--- config.mk ---
export PLATFORM = asap7
export DESIGN_NAME = mem_access_unit
export DESIGN_NICKNAME = d
export VERILOG_FILES = /design/src/rtl/mem_access_unit.sv
export SDC_FILE = /design/constraint.sdc
export NUM_CORES = 1
export LEC_CHECK = 0
export BUFFER_PORTS_ARGS = -buffer_cell BUFx3_ASAP7_75t_R
export CORE_ASPECT_RATIO = 2
export CORE_UTILIZATION = 50
export CORNER = BC
export DETAILED_ROUTE_END_ITERATION = 6
export PLACE_DENSITY_LB_ADDON = 0.1
export RECOVER_POWER = 100
export SLEW_MARGIN = 25
export SYNTH_ARGS = -nofsm -noshare
export SYNTH_HDL_FRONTEND = slang
export SYNTH_SLANG_ARGS = --single-unit
--- constraint.sdc ---
# times in ps, capacitances in fF
create_clock -name clk -period 360 [get_ports clk]
set_input_delay 36 -clock clk [delete_from_list [all_inputs] [get_ports clk]]
set_output_delay 36 -clock clk [all_outputs]
set_load 1 [all_outputs]
--- src/rtl/mem_access_unit.sv ---
// Load/store sequencer between the pipeline and the shared-memory arbiter.
// It handles one word-aligned access at a time, with a bounded wait for grant and ack.
//
// state | meaning
// IDLE  | waiting for a load/store strobe
// REQ   | requesting the bus, waiting for bus_gnt
// WAIT  | command on the bus, waiting for bus_ack
// DONE  | access complete, rdata_valid pulses for loads
// FAULT | misaligned, conflicting or timed-out access, err pulses
module mem_access_unit #(
  parameter int         ADDR_W  = 32,
  parameter int         DATA_W  = 32,
  parameter logic [7:0] TIMEOUT = 8'd255
) (
  input  logic              clk,
  input  logic              rst_n,
  input  logic              memRead,
  input  logic              memWrite,
  input  logic [ADDR_W-1:0] addr,
  input  logic [DATA_W-1:0] wdata,
  output logic              stall,
  output logic [DATA_W-1:0] rdata,
  output logic              rdata_valid,
  output logic              err,
  output logic              bus_req,
  input  logic              bus_gnt,
  output logic              bus_valid,
  output logic              bus_we,
  output logic [ADDR_W-1:0] bus_addr,
  output logic [DATA_W-1:0] bus_wdata,
  input  logic [DATA_W-1:0] bus_rdata,
  input  logic              bus_ack
);

  typedef enum logic [2:0] {
    IDLE  = 3'd0,
    REQ   = 3'd1,
    WAIT  = 3'd2,
    DONE  = 3'd3,
    FAULT = 3'd4
  } state_t;

  state_t     state;
  logic [7:0] tmo_cnt;
  logic       strobe;
  logic       legal;
  logic       tmo_hit;

  assign strobe = memRead | memWrite;
  assign legal  = (memRead ^ memWrite) && (addr[1:0] == 2'b00);

  // Budget covers REQ and WAIT together; this cycle is the last one allowed.
  assign tmo_hit = ({1'b0, tmo_cnt} + 9'd1) >= {1'b0, TIMEOUT};

  assign stall = ((state == IDLE) && strobe) || (state == REQ) || (state == WAIT);

  always_ff @(posedge clk or negedge rst_n) begin
    if (!rst_n) begin
      state       <= IDLE;
      tmo_cnt     <= 8'd0;
      rdata       <= '0;
      rdata_valid <= 1'b0;
      err         <= 1'b0;
      bus_req     <= 1'b0;
      bus_valid   <= 1'b0;
      bus_we      <= 1'b0;
      bus_addr    <= '0;
      bus_wdata   <= '0;
    end else begin
      rdata_valid <= 1'b0;
      err         <= 1'b0;
      case (state)
        IDLE: begin
          if (strobe) begin
            if (legal) begin
              bus_addr  <= addr;
              bus_wdata <= wdata;
              bus_we    <= memWrite;
              tmo_cnt   <= 8'd0;
              bus_req   <= 1'b1;
              state     <= REQ;
            end else begin
              err   <= 1'b1;
              state <= FAULT;
            end
          end
        end
        REQ: begin
          tmo_cnt <= tmo_cnt + 8'd1;
          if (tmo_hit) begin
            bus_req <= 1'b0;
            err     <= 1'b1;
            state   <= FAULT;
          end else if (bus_gnt) begin
            bus_valid <= 1'b1;
            state     <= WAIT;
          end
        end
        WAIT: begin
          tmo_cnt <= tmo_cnt + 8'd1;
          if (bus_ack) begin
            bus_req   <= 1'b0;
            bus_valid <= 1'b0;
            if (!bus_we) begin
              rdata       <= bus_rdata;
              rdata_valid <= 1'b1;
            end
            state <= DONE;
          end else if (tmo_hit) begin
            bus_req   <= 1'b0;
            bus_valid <= 1'b0;
            err       <= 1'b1;
            state     <= FAULT;
          end
        end
        DONE:    state <= IDLE;
        FAULT:   state <= IDLE;
        default: begin
          bus_req   <= 1'b0;
          bus_valid <= 1'b0;
          state     <= IDLE;
        end
      endcase
    end
  end

endmodule

# After elaboration in Yosys (flattened, before gate mapping)
# Cells that the tools add are included.
[op_classes] n_addsub=2 mul=0 div=0 order_cmp=1 eq_ne=10 n_shift=0 n_mux=28 n_bitwise=5 n_reduce_logical=16
[ops] op="$mux W3" count=6
[ops] op="$mux W8" count=2
[ops] op="$pmux W8 S2" count=1
[ops] op="$mux W1" count=15
[ops] op="$reduce_and A3 Y1" count=5
[ops] op="$add A8 B1 Y9 const B" count=1
[ops] op="$ge A9 B8 Y1 const B" count=1
[ops] op="$pmux W3 S3" count=1
[ops] op="$add A8 B1 Y8 const B" count=1
[ops] op="$ne A2 B2 Y1 const B" count=4
[ops] op="$eq A3 B2 Y1 const B" count=2
[ops] op="$ne A3 B3 Y1 const B" count=2
[ops] op="$pmux W1 S3" count=2
[ops] op="$pmux W1 S4" count=1
[ops] op="$reduce_and A4 Y1" count=1
[ops] op="$reduce_or A2 Y1" count=2
[ops] op="$eq A3 B1 Y1 const B" count=1
[ops] op="$eq A3 B3 Y1 const B" count=1
[ops] op="$logic_not A3 Y1" count=1
[ops] op="$not A1 Y1" count=3
[ops] op="$reduce_or A3 Y1" count=1
[ops] op="$logic_and A1 B1 Y1" count=2
[ops] op="$logic_not A2 Y1" count=1
[ops] op="$logic_or A1 B1 Y1" count=2
[ops] op="3 further kinds" count=3
[word_totals] register_bits=112 latchBits=0 ram_bits=0 rom_bits=0 input_bits=102 out_inout_bits=102 word_cells=72 memories=0

# Logic depth before layout (Yosys ltp)
[depth] depth_word=5 depth_mapped=8 depth_no_buf=5

# Worst setup path after synthesis
# Ideal clock, no wire load.
[synth_timing] path_type="register -> register" start="reg state[1]" end="reg tmo_cnt[2]" setup_time_ps=14.6 t_arrival_ps=182.3 required_time_ps=345.4 path_slack_ps=163.2 stages_incl_launch_ff=7 path_buffers=1 period_less_slack_ps=196.8 path_cell_list="DFFASRHQNx1 > BUFx6f > OA211x2 > AO211x2 > OR3x1 > XOR2x2 > AND2x4"
[synth_between] elab_chain_cells=4 elab_cells_between_ends=9 classes_between="eq/ne: 4; mux: 1; reduce/logical: 4"
[synth_lines] element="from (decl)" line="43" rtl="state_t state;"
[synth_lines] element="from (signal assigned)" line="59" rtl="state <= IDLE;"
[synth_lines] element="from (signal assigned)" line="81" rtl="state <= REQ;"
[synth_lines] element="from (signal assigned)" line="84" rtl="state <= FAULT;"
[synth_lines] element="$eq A3 B1 Y1 / $eq A3 B2 Y1 (equally long branches)" line="72" rtl="case (state)"
[synth_lines] element="$reduce_or A2 Y1 (no line)"
[synth_lines] element="$reduce_bool A2 Y1 (no line)"
[synth_lines] element="$reduce_and A3 Y1 (no line)"
[synth_lines] element="to (signal assigned)" line="89" rtl="tmo_cnt <= tmo_cnt + 8'd1;"
[synth_lines] element="to (signal assigned)" line="100" rtl="tmo_cnt <= tmo_cnt + 8'd1;"
[synth_lines] element="to (decl)" line="44" rtl="logic [7:0] tmo_cnt;"
# Parallel ways exist; a longest one is shown, timed or not.
# A chain may end at the register's enable or synchronous reset.

# Final worst setup path
[layout_timing] start="reg state[1]" end="reg bus_addr[24]"
[layout_between] elab_chain_cells=2
[layout_lines] element="$logic_not A3 Y1" line="72"
[layout_lines] element="$reduce_and A3 Y1 (no line)"
[layout_lines] element="to (signal assigned)" line="76" rtl="bus_addr <= addr;"
[layout_lines] element="to (decl)" line="29" rtl="output logic [ADDR_W-1:0] bus_addr,"
# Every way passes these cells.

==> results.toml <==
[status]
status = "finished, final reports clean"

[routing]
vias_per_cell = 5.74
drt-wirelength-per-cell_microns = 1.77
via_count = 5609
m4_wirelength_microns = 157
drc_errors = 0
detailedRoute.firstPassIterationCount = 4
drt-initial-drc-count = 177
wl_m3_microns = 918
totalWireLength_microns = 1730
detail_route.wirelength.m2_microns = 522
final_antenna_net_count = 0

[pwr]
static-leakage-power_nw = 45.9
cellPowerDensity_nw_per_um2 = 20500
total_power_mw = 2.06
peakVddDrop_uv = 7540

[cells_and_area]
multiInputGateArea_sq_um = 24.0
layout_common_cells = "146 x BUFx2, 112 x DFFASRHQNx1, 112 x TIEHIx1"
drive_above_1_share_pct = 41.2
fillCellCount = 879
final_cell_area_sq_um = 101
layout.area.seq_sq_um = 42.5
antenna_cells = 0
area_growth_pct = 37.6
num-nets-final = 949
layout_commonest_cell = "BUFx2"
final_util_pct = 69.5

[logic_synthesis]
synth_adder_area_share_pct = 0
synth.cell_area_sq_um = 73.3
synth_compound_gate_area_share_pct = 16.0
leading_register_cell_type_out_of_synthesis = "DFFASRHQNx1"
synthArstFlopShare_pct = 100
combinational_family_with_the_most_area_after_synthesis = "compound AO/OA/AOI/OAI gates"
synth_area_per_cell_sq_um = 0.146
yosys.area_share.xor_xnor_pct = 0.656
syn_inst = 502
ys_seq_elements = 112
yosys_warnings = 1
yosysUniqueCellTypes = 31
synth.yosys.seq_area_share_pct = 57.9
synth_simple_gate_area_share_pct = 16.0

[sta]
grt_setup_unrepaired = "false"
tns_ps = 0
post_route_clock_skew_ps = 4.48
fmax_ghz = 3.38
worst_slew_pin_slew_ps = 166
number_of_hold_slack_violations_in_the_final_timing_report = 0
minimum_period_implied_by_the_final_worst_setup_slack_ps = 296
final.period_utilization_pct = 82.2
relSlewSlack_pct = 48.1
setup_violations = 0
report.final.slew_viol_count = 0

[setup_path]
critical_path.cell_chain = "NAND3x1, NOR3x1, BUFx2, AND2x2, AO21x1"
rrSetupSlack_ps = 64
crit_slowest_cell = "DFFASRHQNx1"
timing_worst_setup_path_type = "reg2reg"
timing.critical_path.fanout_max = 51
setup.worst_path.start_class = "register"
cp.arrival_ps = 342
critPathMaxStageDelay_ps = 71
crit_path_end_kind = "register"
cp_data_required_time_ps = 406

[flow_run]
cap_viol_max_count = 0

[clocking]
root_buffer = "BUFx4"
cts_tree = "built"
worst_skew_pair.late_latency_ps = 51
post_cts.resized_instances = 0
cts_post_setup_buffers_inserted = 0
clk_transition_reported_paths_ps = 25
clock_sinks = 112
cts_buffer_depth = 2
cts_inserted_buffers = 9
ctsHoldBuffers = 32
cts_htree_levels = 3

[global_routing]
global_route.usage.total_pct = 10.5
first_pass_grt_wire_length_microns = 2710
first_global_vias = 5483
grt_overflow = 0
grt_start_max_net_pins = 87

[floorplan]
starting_density_of_the_core_pct = 50.5
coreArea_sq_um = 145
dieArea_sq_um = 202
die_h_microns = 19.1
die_x_microns = 10.6
ios = 204
rows = 63

[placement]
portBuffers = 203
place_hpwl_microns = 1320
gp_routability_congestion = 0.559
post_detailed_placement_cell_area_sq_um = 98.2

[hold_path]
hp-class = "in2reg"
-- per-layer routing --
| metal | up-vias | track usage (%) | share of wire (%) |
|---|---|---|---|
| M5 | 0 | 5.10 | 7.7 |
| M4 | 140 | 3.19 | 9.1 |
| M2 | 2978 | 19.7 | 30 |
| M3 | 382 | 23.1 | 53 |
| M1 | 2109 | - | - |
| M7 | - | 0 | 0 |
| M6 | 0 | 0 | 0 |
-- sequential cells by signal, indices dropped and copies added, names as in the netlist --
register	count
bus_addr	32
bus_req	1
bus_valid	1
bus_wdata	32
bus_we	1
err	1
rdata	32
rdata_valid	1
state	3
tmo_cnt	8
-- kinds of logic after synthesis --
group | count (synthesis)
and+or+nand+nor | 131
buffers and inverters | 131
AOI/OAI and AO/OA | 124
DFF | 112
xor gates and xnor gates | 3
other | 1
-- power breakdown --
| part | leakage [nW] | total [mW] | internal (mW) | switching (mW) |
|---|---|---|---|---|
| logic | 31.8 | 0.922 | 0.496 | 0.426 |
| registers | 12.7 | 0.881 | 0.752 | 0.129 |
| clock network | 1.41 | 0.262 | 0.102 | 0.160 |
-- area by class of cell --
| cell class | count | area share, % |
|---|---|---|
| repair buffers | 246 | 19.2 |
| multi-input cells | 258 | 23.8 |
| flip-flops and latches | 112 | 42.1 |
| clock buffers | 11 | 1.31 |
| inverters | 108 | 4.70 |
| well taps | 126 | 3.64 |
| tie cells | 112 | 4.85 |
| clock inverters | 5 | 0.448 |
-- through the flow --
step,hold slack (ps),setup slack (ps),cells
after floorplan,19.1,163,613
after global placement,38.8,121,925
after detailed placement,39.7,116,925
after CTS,3.50,112,973
after global routing,1.75,56.8,978
final,5.07,63.9,978
-- final timing paths --
path                           start            end  cells after the start
setup / recovery            state[1]   bus_addr[24]                      5
hold / removal             wdata[10]  bus_wdata[10]                      3
setup reg to reg            state[1]   bus_addr[24]                      5
hold reg to reg              bus_req        bus_req                      1
max in group asynchronous      rst_n  bus_wdata[31]                      6
min in group asynchronous      rst_n  bus_wdata[26]                      4
-- synthesized netlist by cell type, types with 6 or more instances --
master	n	area, sq um
INVx1	107	4.68
BUFx2	10	0.729
OR2x2	6	0.525
OAI21x1	7	0.816
AO21x1	99	8.66
DFFASRHQNx1	112	42.5
AND2x2	67	5.86
NOR2x1	37	3.24
OR3x1	6	0.525
OA21x2	6	0.612
BUFx3	8	0.700
-- worst max-delay path, delay by kind of cell (launching register included) --
kind	cells	cell delay [ps]
AND/OR/NAND/NOR	3	117
flip-flops	1	71
buffers and inverters	1	61
AO/OA/AOI/OAI	1	17
Power figures use the tool's default switching activity.
